===== src/rtl/render_pkg.sv =====
// Shared types and constants for the per-frame render sequencer.
// Keeps the FSM encoding and framebuffer geometry in one place.
package render_pkg;

    typedef enum logic [2:0] {
        IDLE,
        CLEAR,
        LAUNCH,
        DRAIN,
        SWAP
    } fsm_state_e;

    localparam int FB_W      = 320;
    localparam int FB_H      = 240;
    localparam int PIX_W_DEF = 12;
    localparam int Z_W_DEF   = 8;

    typedef logic [PIX_W_DEF-1:0] pixel_t;
    typedef logic [Z_W_DEF-1:0]   depth_t;

endpackage


===== src/rtl/frame_sequencer_if.sv =====
// Paired framebuffer / Z-buffer write bus: one strobe, address and data per buffer.
// Used both for the rasterizer's request and for the sequencer's muxed output.
interface frame_sequencer_if #(
    parameter int ADDR_W = 17,
    parameter int PIX_W  = 12,
    parameter int Z_W    = 8
);
    logic              fb_we;
    logic [ADDR_W-1:0] fb_addr;
    logic [PIX_W-1:0]  fb_pixel;
    logic              zb_we;
    logic [ADDR_W-1:0] zb_addr;
    logic [Z_W-1:0]    zb_data;

    modport master (
        output fb_we, fb_addr, fb_pixel,
        output zb_we, zb_addr, zb_data
    );

    modport slave (
        input fb_we, fb_addr, fb_pixel,
        input zb_we, zb_addr, zb_data
    );
endinterface


===== src/rtl/clear_engine.sv =====
// Buffer-clear address generator: walks 0..FB_WORDS-1 while enabled.
// Any cycle without enable parks the counter at 0, so an aborted clear always restarts.
module clear_engine
    import render_pkg::*;
#(
    parameter int FB_WORDS = FB_W * FB_H,
    parameter int ADDR_W   = 17
) (
    input  logic              clk,
    input  logic              rst_n,
    input  logic              en,
    output logic [ADDR_W-1:0] addr,
    output logic              last
);

    assign last = (addr == ADDR_W'(FB_WORDS - 1));

    always_ff @(posedge clk or negedge rst_n) begin
        if (!rst_n) begin
            addr <= '0;
        end else if (!en || last) begin
            addr <= '0;
        end else begin
            addr <= addr + ADDR_W'(1);
        end
    end

endmodule


===== src/rtl/frame_sequencer.sv =====
// Per-frame controller: clear back buffers, launch geometry, wait for drain, swap on vsync.
// Owns the single FB/ZB write port, muxing the clear engine against rasterizer writes.
module frame_sequencer
    import render_pkg::*;
#(
    parameter int               FB_WORDS    = FB_W * FB_H,
    parameter int               ADDR_W      = 17,
    parameter int               PIX_W       = 12,
    parameter int               Z_W         = 8,
    parameter logic [PIX_W-1:0] CLEAR_PIXEL = '0,
    parameter logic [Z_W-1:0]   CLEAR_Z     = '1,
    parameter int               DRAIN_QUIET = 16,
    parameter int               TIMEOUT_W   = 24
) (
    input  logic              clk,
    input  logic              rst_n,
    input  logic              i_start,
    input  logic              i_auto,
    input  logic              i_vsync,
    input  logic              i_gem_busy,
    input  logic              i_fifo_empty,
    input  logic              i_tri_valid,
    input  logic              i_rast_busy,
    frame_sequencer_if.slave  rast,
    frame_sequencer_if.master fb_out,
    output logic              o_gem_start,
    output logic              o_buf_sel,
    output logic              o_busy,
    output logic              o_frame_done,
    output logic [3:0]        o_frame_idx,
    output logic              o_timeout,
    output logic              o_err
);

    localparam int QW = $clog2(DRAIN_QUIET + 1);

    fsm_state_e           state, state_nx;
    logic [ADDR_W-1:0]    clr_addr;
    logic                 clr_last;
    logic [QW-1:0]        quiet_cnt;
    logic [TIMEOUT_W-1:0] wd_cnt;
    logic                 pipe_idle;
    logic                 quiet_done;
    logic                 wd_tc;
    logic                 swap_now;

    clear_engine #(
        .FB_WORDS (FB_WORDS),
        .ADDR_W   (ADDR_W)
    ) u_clear (
        .clk   (clk),
        .rst_n (rst_n),
        .en    (state == CLEAR),
        .addr  (clr_addr),
        .last  (clr_last)
    );

    assign pipe_idle  = !i_gem_busy && i_fifo_empty && !i_tri_valid && !i_rast_busy;
    assign quiet_done = pipe_idle && (quiet_cnt == QW'(DRAIN_QUIET - 1));
    assign wd_tc      = (wd_cnt == '0);
    assign swap_now   = (state == SWAP) && i_vsync;

    always_ff @(posedge clk or negedge rst_n) begin
        if (!rst_n) begin
            state <= IDLE;
        end else begin
            state <= state_nx;
        end
    end

    always_comb begin
        state_nx = state;
        case (state)
            IDLE:    if (i_start) state_nx = CLEAR;
            CLEAR:   if (clr_last) state_nx = LAUNCH;
            LAUNCH:  state_nx = DRAIN;
            DRAIN:   if (quiet_done || wd_tc) state_nx = SWAP;
            SWAP:    if (i_vsync) state_nx = i_auto ? CLEAR : IDLE;
            default: state_nx = IDLE;
        endcase
    end

    assign o_gem_start = (state == LAUNCH);
    assign o_busy      = (state != IDLE);

    // Watchdog is a down-counter reloaded to all-ones outside DRAIN; terminal count is zero.
    always_ff @(posedge clk or negedge rst_n) begin
        if (!rst_n) begin
            quiet_cnt <= '0;
            wd_cnt    <= '0;
        end else if (state == DRAIN) begin
            quiet_cnt <= pipe_idle ? quiet_cnt + QW'(1) : '0;
            wd_cnt    <= wd_cnt - TIMEOUT_W'(1);
        end else begin
            quiet_cnt <= '0;
            wd_cnt    <= '1;
        end
    end

    always_ff @(posedge clk or negedge rst_n) begin
        if (!rst_n) begin
            o_timeout    <= 1'b0;
            o_err        <= 1'b0;
            o_buf_sel    <= 1'b0;
            o_frame_done <= 1'b0;
            o_frame_idx  <= '0;
        end else begin
            o_timeout    <= o_timeout | ((state == DRAIN) && wd_tc);
            o_err        <= o_err | ((state == CLEAR) && (rast.fb_we || rast.zb_we));
            o_frame_done <= swap_now;
            if (swap_now) begin
                o_buf_sel   <= ~o_buf_sel;
                o_frame_idx <= o_frame_idx + 4'd1;
            end
        end
    end

    // Registered write mux; rasterizer strobes during CLEAR are dropped (flagged via o_err).
    always_ff @(posedge clk or negedge rst_n) begin
        if (!rst_n) begin
            fb_out.fb_we    <= 1'b0;
            fb_out.fb_addr  <= '0;
            fb_out.fb_pixel <= '0;
            fb_out.zb_we    <= 1'b0;
            fb_out.zb_addr  <= '0;
            fb_out.zb_data  <= '0;
        end else if (state == CLEAR) begin
            fb_out.fb_we    <= 1'b1;
            fb_out.fb_addr  <= clr_addr;
            fb_out.fb_pixel <= CLEAR_PIXEL;
            fb_out.zb_we    <= 1'b1;
            fb_out.zb_addr  <= clr_addr;
            fb_out.zb_data  <= CLEAR_Z;
        end else begin
            fb_out.fb_we    <= rast.fb_we;
            fb_out.fb_addr  <= rast.fb_addr;
            fb_out.fb_pixel <= rast.fb_pixel;
            fb_out.zb_we    <= rast.zb_we;
            fb_out.zb_addr  <= rast.zb_addr;
            fb_out.zb_data  <= rast.zb_data;
        end
    end

endmodule


===== src/flat_wrapper.sv =====
// flat-port wrapper written by rule: the top's interface ports become plain ports
module frame_sequencer_flat import render_pkg::*;
#(
    parameter int               FB_WORDS    = FB_W * FB_H,
    parameter int               ADDR_W      = 17,
    parameter int               PIX_W       = 12,
    parameter int               Z_W         = 8,
    parameter logic [PIX_W-1:0] CLEAR_PIXEL = '0,
    parameter logic [Z_W-1:0]   CLEAR_Z     = '1,
    parameter int               DRAIN_QUIET = 16,
    parameter int               TIMEOUT_W   = 24
)
  (clk, rst_n, i_start, i_auto, i_vsync, i_gem_busy, i_fifo_empty, i_tri_valid, i_rast_busy, o_gem_start, o_buf_sel, o_busy, o_frame_done, o_frame_idx, o_timeout, o_err, rast_fb_we, rast_fb_addr, rast_fb_pixel, rast_zb_we, rast_zb_addr, rast_zb_data, fb_out_fb_we, fb_out_fb_addr, fb_out_fb_pixel, fb_out_zb_we, fb_out_zb_addr, fb_out_zb_data);
  frame_sequencer_if #(.ADDR_W(ADDR_W), .PIX_W(PIX_W), .Z_W(Z_W)) rast_i ();
  frame_sequencer_if #(.ADDR_W(ADDR_W), .PIX_W(PIX_W), .Z_W(Z_W)) fb_out_i ();
  input  logic clk;
  input  logic rst_n;
  input  logic i_start;
  input  logic i_auto;
  input  logic i_vsync;
  input  logic i_gem_busy;
  input  logic i_fifo_empty;
  input  logic i_tri_valid;
  input  logic i_rast_busy;
  output logic o_gem_start;
  output logic o_buf_sel;
  output logic o_busy;
  output logic o_frame_done;
  output logic [3:0] o_frame_idx;
  output logic o_timeout;
  output logic o_err;
  input wire logic [$bits(rast_i.fb_we)-1:0] rast_fb_we;
  input wire logic [$bits(rast_i.fb_addr)-1:0] rast_fb_addr;
  input wire logic [$bits(rast_i.fb_pixel)-1:0] rast_fb_pixel;
  input wire logic [$bits(rast_i.zb_we)-1:0] rast_zb_we;
  input wire logic [$bits(rast_i.zb_addr)-1:0] rast_zb_addr;
  input wire logic [$bits(rast_i.zb_data)-1:0] rast_zb_data;
  output wire logic [$bits(fb_out_i.fb_we)-1:0] fb_out_fb_we;
  output wire logic [$bits(fb_out_i.fb_addr)-1:0] fb_out_fb_addr;
  output wire logic [$bits(fb_out_i.fb_pixel)-1:0] fb_out_fb_pixel;
  output wire logic [$bits(fb_out_i.zb_we)-1:0] fb_out_zb_we;
  output wire logic [$bits(fb_out_i.zb_addr)-1:0] fb_out_zb_addr;
  output wire logic [$bits(fb_out_i.zb_data)-1:0] fb_out_zb_data;
  assign rast_i.fb_we = rast_fb_we;
  assign rast_i.fb_addr = rast_fb_addr;
  assign rast_i.fb_pixel = rast_fb_pixel;
  assign rast_i.zb_we = rast_zb_we;
  assign rast_i.zb_addr = rast_zb_addr;
  assign rast_i.zb_data = rast_zb_data;
  assign fb_out_fb_we = fb_out_i.fb_we;
  assign fb_out_fb_addr = fb_out_i.fb_addr;
  assign fb_out_fb_pixel = fb_out_i.fb_pixel;
  assign fb_out_zb_we = fb_out_i.zb_we;
  assign fb_out_zb_addr = fb_out_i.zb_addr;
  assign fb_out_zb_data = fb_out_i.zb_data;
  frame_sequencer #(.FB_WORDS(FB_WORDS), .ADDR_W(ADDR_W), .PIX_W(PIX_W), .Z_W(Z_W), .CLEAR_PIXEL(CLEAR_PIXEL), .CLEAR_Z(CLEAR_Z), .DRAIN_QUIET(DRAIN_QUIET), .TIMEOUT_W(TIMEOUT_W)) u_core (.clk(clk), .rst_n(rst_n), .i_start(i_start), .i_auto(i_auto), .i_vsync(i_vsync), .i_gem_busy(i_gem_busy), .i_fifo_empty(i_fifo_empty), .i_tri_valid(i_tri_valid), .i_rast_busy(i_rast_busy), .rast(rast_i), .fb_out(fb_out_i), .o_gem_start(o_gem_start), .o_buf_sel(o_buf_sel), .o_busy(o_busy), .o_frame_done(o_frame_done), .o_frame_idx(o_frame_idx), .o_timeout(o_timeout), .o_err(o_err));
endmodule

===== config.mk =====
export PLATFORM = ihp-sg13g2
export DESIGN_NAME = frame_sequencer_flat
export DESIGN_NICKNAME = d
export VERILOG_FILES = /design/src/rtl/render_pkg.sv /design/src/rtl/frame_sequencer_if.sv /design/src/rtl/clear_engine.sv /design/src/rtl/frame_sequencer.sv /design/src/flat_wrapper.sv
export SDC_FILE = /design/constraint.sdc
export NUM_CORES = 1
export LEC_CHECK = 0
export ABC_AREA = 1
export BUFFER_PORTS_ARGS = -buffer_cell sg13g2_buf_4
export CAP_MARGIN = 20
export CORE_MARGIN = 30
export CORE_UTILIZATION = 52
export DETAILED_ROUTE_END_ITERATION = 10
export PLACE_DENSITY = 0.81
export SETUP_SLACK_MARGIN = 0.2
export SLEW_MARGIN = 20
export SYNTH_ARGS = -nofsm -noshare
export SYNTH_HDL_FRONTEND = slang
export SYNTH_SLANG_ARGS = --single-unit

===== constraint.sdc =====
create_clock -name clk -period 1.95 [get_ports clk]
set_input_delay 0 -clock clk [delete_from_list [all_inputs] [get_ports clk]]
set_output_delay 0 -clock clk [all_outputs]
set_load 0.02 [all_outputs]

* After elaboration in Yosys (flattened, before gate mapping)
Cells that the tools add are included.
** Storage, ports and cells
- Output and inout bits :: 66
- Word-level logic and storage cells :: 66
- Flip-flop bits (word level) :: 113
- Input bits :: 65
** Cells by class
- Muxes and demuxes :: 16
- Equal/unequal tests :: 10
- Add/subtract/negate cells :: 4
- Bitwise logic cells :: 3
- Reduce and logical (&&, ||, !) cells :: 18
** Operators with widths (number)
- $mux W17 :: 3
- $logic_not A24 Y1 :: 1
- $mux W24 :: 1
- $sub A24 B1 Y24 const B :: 1
- $add A17 B1 Y17 const B :: 1
- $eq A17 B17 Y1 const B :: 1
- $pmux W3 S5 :: 1
- $mux W12 :: 1
- $mux W3 :: 4
- $mux W5 :: 2
- $mux W8 :: 1
- $logic_and A1 B1 Y1 :: 7
- $eq A3 B2 Y1 const B :: 2
- $add A5 B1 Y5 const B :: 1
- $eq A5 B4 Y1 const B :: 1
- $add A4 B1 Y4 const B :: 1
- $logic_not A1 Y1 :: 4
- $ne A2 B1 Y1 const B :: 2
- $ne A2 B2 Y1 const B :: 2
- $reduce_and A4 Y1 :: 1
- $eq A3 B1 Y1 const B :: 1
- $eq A3 B3 Y1 const B :: 1
- $logic_not A3 Y1 :: 1
- $logic_or A1 B1 Y1 :: 3
- other kinds (4) :: 7

* Depth between registers and ports, before layout
Gate-level depths: netlist of the first run.
- Depth after elaboration :: 8
- Depth in mapped cells :: 16
- Gate-level depth less buffers :: 16

* Modules after synthesis
From an unflattened synthesis of the first run, not the netlist that was laid out.
** Second synthesis, totals
- Cells, all modules :: 459
- Area total of the unflattened synthesis :: 8277.3 um2
** By module, submodules not included
- frame_sequencer :: instances 1, area each 6854.8 um2, seq. area each 4702.9 um2, cells an instance 371
- clear_engine :: instances 1, area each 1422.5 um2, seq. area each 832.8 um2, cells an instance 88

* Worst setup path after synthesis of the first run
No wires, ideal clock.
- Path type :: reg-to-reg
- From :: reg u_core.u_clear.addr[0]
- To :: reg u_core.u_clear.addr[16]
- Data arrival time :: 1485 ps
- Data required time :: 1821 ps
- Stages on the path, launching flop included :: 17
- Setup time :: 129 ps
- Setup slack :: 336 ps
- Path buffers :: 0
- Clock period less this slack :: 1614 ps
- Path through :: dfrbpq_1 -> nand2_1 -> nor2b_2 -> nand2_1 -> nor2b_1 -> nand2_1 -> nor2b_1 -> nand2_1 -> inv_1 -> nand2_2 -> nor3_2 -> nand2_1 -> nor2b_1 -> nand2_1 -> nor3_1 -> nor2_1 -> nor3_1
** Between the ends
- Word-level cells in the longest chain between the ends :: 3
- Elaborated cells between the ends (all ways) :: 4
- Classes of those cells :: add/sub: 1; eq/ne: 1; mux: 1; reduce/logical: 1
** RTL lines
- start: declaration :: line clear_engine.sv:12 : output logic [ADDR_W-1:0] addr,
- start signal: assignment :: line clear_engine.sv:24 : addr <= addr + ADDR_W'(1);
- parallel branches: the longest is 2 deep, another holds $add A17 B1 Y17
- $mux W17 * :: line clear_engine.sv:21 : end else if (!en || last) begin
Mark *: on every way between the ends.
A chain may end at the register's enable or synchronous reset.

* Worst setup path after layout of the first run
- From :: reg u_core.u_clear.addr[0]
- To :: reg u_core.u_clear.addr[14]
Same word-level chain as after synthesis.

==> run_results.csv, run 1 <==
group,metric,value,unit
final_layout,diodes,0,
power,ir_drop,9.82,mV
sta,tightest_slew,0.261,ns
placed_design,hpwl,14000,um
synth,syn_inst,453,
route,wl_metal4,1520,um
floorplanning,start_util,52.5,%
worst_hold_path,hold_class,"in2reg",
sta,rsz0062_at_grt,"true",
global_route,grt_max_degree,17,
synth,synth-seq-cells,113,
placed_design,gp_congestion,0.554,
floorplanning,tap_cells,0,
final_layout,area_growth_syn_to_layout,52.6,%
final_layout,drive_gt1_share,28.3,%
clock_tree,cts_inserted_buffers,49,
critical_path,worstSetupPathType,"reg2reg",
synth,syn_area_per_cell,18.1,um^2
final_layout,final_cells,763,
sta,clock_skew,0.0130,ns
route,ant_nets,0,
synth,synth_nets,518,
sta,period_minus_slack,1.76,ns
floorplanning,die_area,0.0345,mm^2
sta,setup_viol,0,
route,wl_metal2,14000,um
global_route,grt_usage,8.53,%
synth,yosysWarnings,1,
clock_tree,clock_latency,0.42,ns
global_route,grt_pass1_wl,32300,um
floorplanning,core_area,0.0156,mm^2
route,wl_per_cell,31.1,um
sta,tns,0,ns
route,wl,23700,um
global_route,overflow,0,
power,power_leakage,330,nW
critical_path,crit_fanout,4,
status,status,"finished, violations left",
run,maxCapViolCount,0,
placed_design,portBuffers,130,
critical_path,crit_path_start_kind,"register",
placed_design,dp.cells,614,
clock_tree,cts_max_path_buffers,3,
final_layout,finalNetCount,815,
final_layout,final_core_util,80.1,%
synth,synth.distinct_cells,20,
critical_path,required,2.23,ns
power,powerDensity,609,mW/mm^2
clock_tree,cts_num_sinks,113,
clock_tree,clkSlewWorstSetupHoldPaths,0.04,ns
floorplanning,io_pins,131,
route,drc,0,
route,via_count,4471,
sta,drv_fanout,1,
floorplanning,die_h,186,um
floorplanning,rows,33,
sta,drv_slew,0,
route,drtIter0Drc,403,
power,p_total,7.62,mW
global_route,grt_pass1_vias,4325,
synth,netlist_area,0.00821,mm^2
route,vias_per_cell,5.86,
critical_path,rrSetupSlack,0.19,ns
sta,max_freq,569,MHz
status,violations,"max-fanout violations",
synth,ys_seq_area_share,67.5,%
critical_path,cp-end-kind,"register",
global_route,antenna_found_initial,0,
sta,post-route-period-util,90.2,%
route,dr.pass1.iters,5,
clock_tree,tritoncts,"built",
floorplanning,die_w,186,um
critical_path,cp.arrival,2.04,ns
clock_tree,cts-htree-levels,5,
route,dr_wl_metal3,8140,um
sta,slew_headroom,89.6,%
sta,hold_violations,0,
clock_tree,root_buffer,"buf_4",
-- cell usage after synthesis (all sizes together) --
cell type | n | area, um^2
nor3 | 25 | 256
nand4 | 1 | 10.9
o21ai | 41 | 372
nand3 | 28 | 254
nand3b | 1 | 12.7
nor4 | 3 | 32.7
nand2b | 17 | 154
nor2b | 17 | 158
nand2 | 66 | 483
a21oi | 9 | 81.6
xnor2 | 4 | 58.1
buf | 11 | 79.8
xor2 | 1 | 14.5
nor2 | 38 | 279
dfrbpq | 113 | 5540
inv | 78 | 425
-- logic make-up after synthesis --
group / count (synthesis) / share of synthesized area (%)
flops: 113 / 67.5
buf+inv: 89 / 6.15
simple gates: 196 / 20.0
xor+xnor: 5 / 0.884
compound gates: 50 / 5.53
-- critical path, stage by stage, from the launching register on --
cell and delay, ns:
dfrbpq_2 0.21, nand2_2 0.07, nor2b_2 0.08, nand2_2 0.07
nor2b_2 0.08, nand2_2 0.07, nor2b_2 0.07, nand2_2 0.07
inv_2 0.07, nand2_2 0.09, nor3_2 0.12, nand2_2 0.10
nor2b_2 0.12, nand2_2 0.09, buf_1 0.10, inv_1 0.07
nor2_1 0.05, nor3_1 0.09
-- path summary, 6_finish.rpt --
| check | startpoint | endpoint | cells past startpoint |
|---|---|---|---|
| setup / recovery | u_core.u_clear.addr[0]$_DFF_PN0_ | u_core.u_clear.addr[14]$_DFF_PN0_ | 17 |
| max in group asynchronous | rst_n | u_core.wd_cnt[2]$_DFF_PN0_ | 5 |
| hold reg to reg | u_core.o_frame_idx[3]$_DFFE_PN0P_ | u_core.o_frame_idx[3]$_DFFE_PN0P_ | 1 |
| setup reg to reg | u_core.u_clear.addr[0]$_DFF_PN0_ | u_core.u_clear.addr[14]$_DFF_PN0_ | 17 |
| hold / removal | rast_fb_pixel[3] | u_core.fb_out.fb_pixel[3]$_DFF_PN0_ | 3 |
| min in group asynchronous | rst_n | u_core.fb_out.fb_addr[11]$_DFF_PN0_ | 2 |
-- cell type report --
| class | count | area, um^2 |
|---|---|---|
| clock buffers | 49 | 856 |
| clock inverters | 15 | 81.6 |
| fillers | 501 | 3110 |
| inverters | 78 | 432 |
| multi-input cells | 251 | 2220 |
| flip-flops and latches | 113 | 5540 |
| repair buffers | 257 | 3380 |
-- report_power, final --
group          total [mW]  switching [mW]  internal, mW
sequential           3.86           0.157          3.70
combinational        1.76           0.991         0.766
clock                2.01           0.767          1.24
-- layout by cell type, fill, tap and decap left out, types with 3 or more instances in the layout --
| cell type | count |
|---|---|
| a21oi_1 | 9 |
| buf_1 | 58 |
| buf_2 | 7 |
| buf_4 | 163 |
| buf_8 | 16 |
| dfrbpq_1 | 109 |
| dfrbpq_2 | 4 |
| dlygate4sd3_1 | 62 |
| inv_1 | 89 |
| inv_2 | 4 |
| nand2_1 | 58 |
| nand2_2 | 8 |
| nand2b_1 | 17 |
| nand3_1 | 28 |
| nor2_1 | 33 |
| nor2_2 | 5 |
| nor2b_1 | 13 |
| nor2b_2 | 4 |
| nor3_1 | 20 |
| nor3_2 | 5 |
| nor4_1 | 3 |
| o21ai_1 | 41 |
| xnor2_1 | 4 |
-- metal layers --
metal   up-vias  part of all wire, %  global-route usage, %
Metal1     2123                    -                      -
Metal2     2137                   59                   24.2
Metal3      207                   34                   11.1
Metal4        4                  6.4                  0.337
Metal5        -                0.067                      0
-- state kept, by name, indices dropped and copies added (netlist names) --
name	flops
u_core.o_buf_sel	1
u_core.o_frame_idx	4
u_core.fb_out.zb_addr	17
u_core.fb_out.zb_we	1
u_core.quiet_cnt	5
u_core.fb_out.fb_addr	17
u_core.fb_out.zb_data	8
u_core.wd_cnt	24
u_core.o_frame_done	1
u_core.state	3
u_core.u_clear.addr	17
u_core.fb_out.fb_pixel	12
u_core.fb_out.fb_we	1
u_core.o_err	1
u_core.o_timeout	1
-- per-stage QoR --
stage | hold WS, ns | setup slack (ns) | cell area, um^2
2_1_floorplan | 0.0901 | 0.336 | 8210
3_3_place_gp | 0.153 | 0.212 | 10300
3_5_place_dp | 0.155 | 0.0663 | 10300
4_1_cts | 0.0955 | 0.200 | 12300
5_1_grt | 0.0905 | 0.0390 | 12500
6_report | 0.123 | 0.192 | 12500
-- what timing repair did --
action | CTS | global route
hold buffers | 62 | 0
pin swaps | 1 | 11
setup endpoints to repair | 14 | 25
setup buffers | 1 | 22
resized for setup | 5 | 19
hold endpoints to repair | 92 | 0
No activity file was read; power rests on OpenSTA's default activity.
==> run 2, diff against run 1 <==
--- a/config.mk
+++ b/config.mk
@@ -12,6 +12,7 @@
 export CORE_UTILIZATION = 52
 export DETAILED_ROUTE_END_ITERATION = 10
 export PLACE_DENSITY = 0.81
+export REMOVE_ABC_BUFFERS = 1
 export SETUP_SLACK_MARGIN = 0.2
 export SLEW_MARGIN = 20
 export SYNTH_ARGS = -nofsm -noshare
==> run_results.csv, run 2 (same netlist as run 1, synthesis figures left out) <==
group,metric,value,unit
status,status,"finished, violations left",
status,violations,"max-fanout violations",
placed_design,place_area,0.0103,mm^2
critical_path,crit_path_frequent_cell,"nand3_1",
sta,rsz0062_at_grt,"true",
route,vias_per_cell,5.63,
global_route,overflow,0,
floorplanning,start_util,52.5,%
route,dr.pass1.iters,4,
power,powerDensity,603,mW/mm^2
clock_tree,cts_inserted_buffers,49,
route,dr_wl_metal3,7710,um
clock_tree,cts_num_sinks,113,
sta,tns,0,ns
critical_path,cp_num_cells,12,
critical_path,worstReg2RegEnd,"u_core.state[0]$_DFFE_PN0P_",
sta,slew_headroom,89.5,%
critical_path,critPathCapture,"u_core.state[0]$_DFFE_PN0P_",
final_layout,layout_common_cells,"163 x buf_4, 109 x dfrbpq_1, 92 x inv_1, 62 x dlygate4sd3_1, 59 x nand2_1",
final_layout,regMostFlops,"u_core.wd_cnt",
critical_path,r2r_cells,12,
global_route,grt_pass1_vias,4246,
sta,setup_viol,0,
route,ant_nets,0,
clock_tree,clkSlewWorstSetupHoldPaths,0.03,ns
floorplanning,die_w,186,um
global_route,grt_pass1_wl,31700,um
critical_path,required,2.26,ns
sta,period_minus_slack,1.76,ns
critical_path,cp_cell_sequence,"nor2_2 -> nand3_1 -> nor3_2 -> nand3_1 -> nor3_2 -> nand3_1 -> nor3_2 -> nand3_1 -> nand3_1 -> nand2_1 -> nand2_1 -> nand2_1",
critical_path,slowest_stage,"dfrbpq_2",
final_layout,final_common_cell,"buf_4",
critical_path,worstSetupPathType,"reg2reg",
placed_design,preCtsSetupSlack,0.00236,ns
sta,max_freq,569,MHz
sta,timing.final.ws_setup,0.191,ns
critical_path,crit_path_start_kind,"register",
global_route,grt_usage,8.35,%
final_layout,area_growth_syn_to_layout,51.5,%
floorplanning,die_h,186,um
placed_design,portBuffers,130,
clock_tree,cts-htree-levels,5,
route,wl_per_cell,28.5,um
sta,drv_fanout,1,
route,drc,0,
placed_design,gp_congestion,0.561,
run,maxCapViolCount,0,
final_layout,design_area,0.0124,mm^2
floorplanning,tap_cells,0,
sta,clock_skew,0.0115,ns
route,wl_metal2,12500,um
global_route,grt_max_degree,17,
global_route,antenna_found_initial,0,
power,power_leakage,333,nW
floorplanning,core_area,0.0156,mm^2
final_layout,finalNetCount,807,
sta,post-route-period-util,90.2,%
sta,hold_violations,0,
route,drtIter0Drc,220,
critical_path,worst-path-buf-inv,0,
final_layout,diodes,0,
clock_tree,clock_latency,0.43,ns
sta,tightest_slew,0.262,ns
critical_path,crit_fanout,4,
critical_path,cp-end-kind,"register",
worst_hold_path,min_delay_path_depth,5,
worst_hold_path,hold_class,"in2reg",
critical_path,cp-startpoint,"u_core.wd_cnt[1]$_DFF_PN0_",
critical_path,rrSetupSlack,0.19,ns
clock_tree,cts_max_path_buffers,3,
route,wl,21500,um
critical_path,timing.rr.start,"u_core.wd_cnt[1]$_DFF_PN0_",
power,ir_drop,17.2,mV
placed_design,hpwl,13800,um
floorplanning,rows,33,
final_layout,drive_gt1_share,27.0,%
floorplanning,io_pins,131,
route,via_count,4253,
critical_path,cpPeakStageDelay,0.19,ns
critical_path,cp.arrival,2.07,ns
final_layout,largest_reg_flops,24,
clock_tree,root_buffer,"buf_4",
route,wl_metal4,1270,um
clock_tree,tritoncts,"built",
sta,drv_slew,0,
critical_path,crit_family,"simple AND/OR/NAND/NOR gates",
route,top_layer,"Metal4",
floorplanning,die_area,0.0345,mm^2
[run 2: cell count changes in the layout (fill, tap and decap cells not counted), sizes merged]
cell,delta
buf,-8
[run 2: worst min path at each step]
stage | from | to
2_1_floorplan | rast_fb_pixel[0] | u_core.fb_out.fb_pixel[0]$_DFF_PN0_
3_3_place_gp | rast_fb_pixel[11] | u_core.fb_out.fb_pixel[11]$_DFF_PN0_
5_1_grt | i_tri_valid | u_core.state[1]$_DFFE_PN0P_
6_report | i_tri_valid | u_core.state[1]$_DFFE_PN0P_
3_5_place_dp | rast_fb_pixel[4] | u_core.fb_out.fb_pixel[4]$_DFF_PN0_
4_1_cts | i_gem_busy | u_core.state[1]$_DFFE_PN0P_
[run 2: cell type report]
class | instances | area, um^2
inverters | 78 | 426
repair buffers | 249 | 3320
clock inverters | 15 | 81.6
multi-input cells | 251 | 2210
flip-flops and latches | 113 | 5540
clock buffers | 49 | 856
fillers | 517 | 3190
[run 2: power breakdown]
part / switching [mW] / total (mW) / internal, mW
clock: 0.742 / 1.98 / 1.24
sequential: 0.144 / 3.85 / 3.70
combinational: 0.927 / 1.67 / 0.745
[run 2: metal layers]
layer   vias up  track usage [%]
Metal1     2105                -
Metal2     2001             23.3
Metal3      147             10.9
Metal4        0            0.610
Metal5        -                0
[run 2: worst reg2reg max path, stage by stage, from the launching register on]
cell and delay (ns):
dfrbpq_2 0.19, nor2_2 0.07, nand3_1 0.13, nor3_2 0.15, nand3_1 0.17, nor3_2 0.17, nand3_1 0.16, nor3_2 0.15
nand3_1 0.17, nand3_1 0.14, nand2_1 0.07, nand2_1 0.04, nand2_1 0.05
[run 2: per-stage QoR]
step	hold slack (ns)	power (mW)	std cells	utilization [%]
4_1_cts	0.0208	7.45	737	78.5
6_report	0.0244	7.50	755	79.6
3_3_place_gp	0.153	5.39	609	65.8
5_1_grt	0.0468	7.79	755	79.6
3_5_place_dp	0.155	5.43	609	65.8
2_1_floorplan	0.0901	4.49	442	-
[run 2: what timing repair did]
| action | CTS | global route |
|---|---|---|
| resized for setup | 5 | 11 |
| hold buffers | 62 | 0 |
| endpoints found under the setup margin | 12 | 22 |
| setup buffers | 2 | 18 |
| pin swaps | 2 | 12 |
| endpoints found under the hold margin | 88 | 0 |
==> run 3, diff against run 2 <==
--- a/config.mk
+++ b/config.mk
@@ -10,6 +10,7 @@
 export CAP_MARGIN = 20
 export CORE_MARGIN = 30
 export CORE_UTILIZATION = 52
+export CTS_BUF_LIST = sg13g2_buf_4
 export DETAILED_ROUTE_END_ITERATION = 10
 export PLACE_DENSITY = 0.81
 export REMOVE_ABC_BUFFERS = 1
==> run_results.csv, run 3 (same netlist as run 1, synthesis figures left out) <==
group,metric,value,unit
floorplanning,io_pins,131,
status,violations,"max-fanout violations",
final_layout,layout_common_cells,"179 x buf_4, 109 x dfrbpq_1, 91 x inv_1, 62 x dlygate4sd3_1, 60 x nand2_1",
route,drc,0,
route,wl_per_cell,27.4,um
placed_design,place_area,0.0103,mm^2
global_route,grt_pass1_wl,30500,um
clock_tree,root_buffer,"buf_4",
placed_design,hpwl,13800,um
final_layout,area_growth_syn_to_layout,50.1,%
sta,clock_skew,0.0159,ns
critical_path,crit_fanout,4,
power,ir_drop,10.2,mV
placed_design,gp_congestion,0.561,
final_layout,final_common_cell,"buf_4",
run,maxCapViolCount,0,
placed_design,preCtsSetupSlack,0.00236,ns
sta,setup_viol,0,
placed_design,portBuffers,130,
sta,tns,0,ns
floorplanning,start_util,52.5,%
final_layout,finalNetCount,808,
final_layout,regMostFlops,"u_core.wd_cnt",
floorplanning,die_area,0.0345,mm^2
sta,slew_headroom,90.0,%
final_layout,diodes,0,
status,status,"finished, violations left",
sta,drv_fanout,1,
critical_path,cp.arrival,2.05,ns
sta,drv_slew,0,
sta,timing.final.ws_setup,0.158,ns
critical_path,rrSetupSlack,0.16,ns
global_route,grt_max_degree,17,
sta,post-route-period-util,91.9,%
global_route,overflow,0,
critical_path,crit_path_start_kind,"register",
critical_path,required,2.21,ns
route,vias_per_cell,5.41,
sta,period_minus_slack,1.79,ns
final_layout,n_fill_cell,546,
sta,max_freq,558,MHz
floorplanning,tap_cells,0,
sta,rsz0062_at_grt,"true",
power,powerDensity,576,mW/mm^2
power,power_leakage,332,nW
floorplanning,rows,33,
global_route,antenna_found_initial,0,
clock_tree,cts_inserted_buffers,49,
clock_tree,cts_max_path_buffers,3,
clock_tree,clock_latency,0.38,ns
route,via_count,4089,
final_layout,largest_reg_flops,24,
route,drtIter0Drc,211,
power,p_total,7.10,mW
sta,tightest_slew,0.250,ns
sta,hold_violations,0,
final_layout,design_area,0.0123,mm^2
clock_tree,cts_num_sinks,113,
route,dr.pass1.iters,5,
route,ant_nets,0,
critical_path,worstSetupPathType,"reg2reg",
worst_hold_path,hold_class,"in2reg",
floorplanning,die_w,186,um
global_route,grt_pass1_vias,4180,
floorplanning,core_area,0.0156,mm^2
clock_tree,clkSlewWorstSetupHoldPaths,0.03,ns
critical_path,cp-end-kind,"register",
clock_tree,tritoncts,"built",
final_layout,final_core_util,78.8,%
floorplanning,die_h,186,um
route,wl,20700,um
final_layout,drive_gt1_share,27.5,%
global_route,grt_usage,8.01,%
clock_tree,cts-htree-levels,5,
[run 3: cell types whose count changed in the layout (fill, tap and decap cells not counted), sizes merged]
| cell | change |
|---|---|
| buf | +1 |
[run 3: per-layer routing]
| metal | global-route usage (%) | share of wire, % | wire length (um) |
|---|---|---|---|
| Metal2 | 22.1 | 58 | 12100 |
| Metal3 | 10.7 | 36 | 7410 |
| Metal4 | 0.545 | 5.6 | 1170 |
| Metal5 | 0 | 0.20 | 41 |
[run 3: final cells by class]
| type | instances | area (um^2) | area share [%] |
|---|---|---|---|
| Sequential cell | 113 | 5540 | 45.0 |
| Timing Repair Buffer | 250 | 3340 | 27.1 |
| Multi-Input combinational cell | 251 | 2220 | 18.0 |
| Clock buffer | 49 | 711 | 5.77 |
| Inverter | 78 | 428 | 3.48 |
| Clock inverter | 15 | 81.6 | 0.663 |
[run 3: metrics by stage]
| stage | std cells | hold WS (ns) |
|---|---|---|
| after detailed placement | 609 | 0.155 |
| final | 756 | 0.0663 |
| after global routing | 756 | 0.0825 |
| after global placement | 609 | 0.153 |
| after CTS | 736 | 0.0609 |
| after floorplan | 442 | 0.0901 |
[run 3: what timing repair did]
item	4_1_cts	5_1_grt
hold buffers	62	0
gates resized for setup	5	16
pin swaps	1	13
endpoints found under the setup margin	7	25
setup buffers	1	20
endpoints found under the hold margin	73	0
[run 3: worst paths after layout]
path / from / endpoint / cells after the start
max: u_core.wd_cnt[1]$_DFF_PN0_ / u_core.state[0]$_DFFE_PN0P_ / 12
min: i_tri_valid / u_core.state[1]$_DFFE_PN0P_ / 5
max reg2reg: u_core.wd_cnt[1]$_DFF_PN0_ / u_core.state[0]$_DFFE_PN0P_ / 12
min reg2reg: u_core.quiet_cnt[0]$_DFF_PN0_ / u_core.quiet_cnt[0]$_DFF_PN0_ / 1
max in group asynchronous: rst_n / u_core.quiet_cnt[0]$_DFF_PN0_ / 5
min in group asynchronous: rst_n / u_core.fb_out.fb_addr[7]$_DFF_PN0_ / 2
[run 3: power by group]
group | switching (mW) | internal, mW | total, mW
sequential | 0.141 | 3.70 | 3.84
clock | 0.668 | 0.936 | 1.60
combinational | 0.909 | 0.745 | 1.65
total | 1.72 | 5.38 | 7.10
[run 3: critical path, stage by stage (launching register included)]
cell      delay, ns
dfrbpq_2       0.19
nor2_2         0.07
nand3_1        0.14
nor3_2         0.15
nand3_1        0.17
nor3_2         0.17
nand3_1        0.15
nor3_2         0.18
nand3_1        0.17
nand3_1        0.13
nand2_1        0.07
nand2_1        0.04
nand2_1        0.05
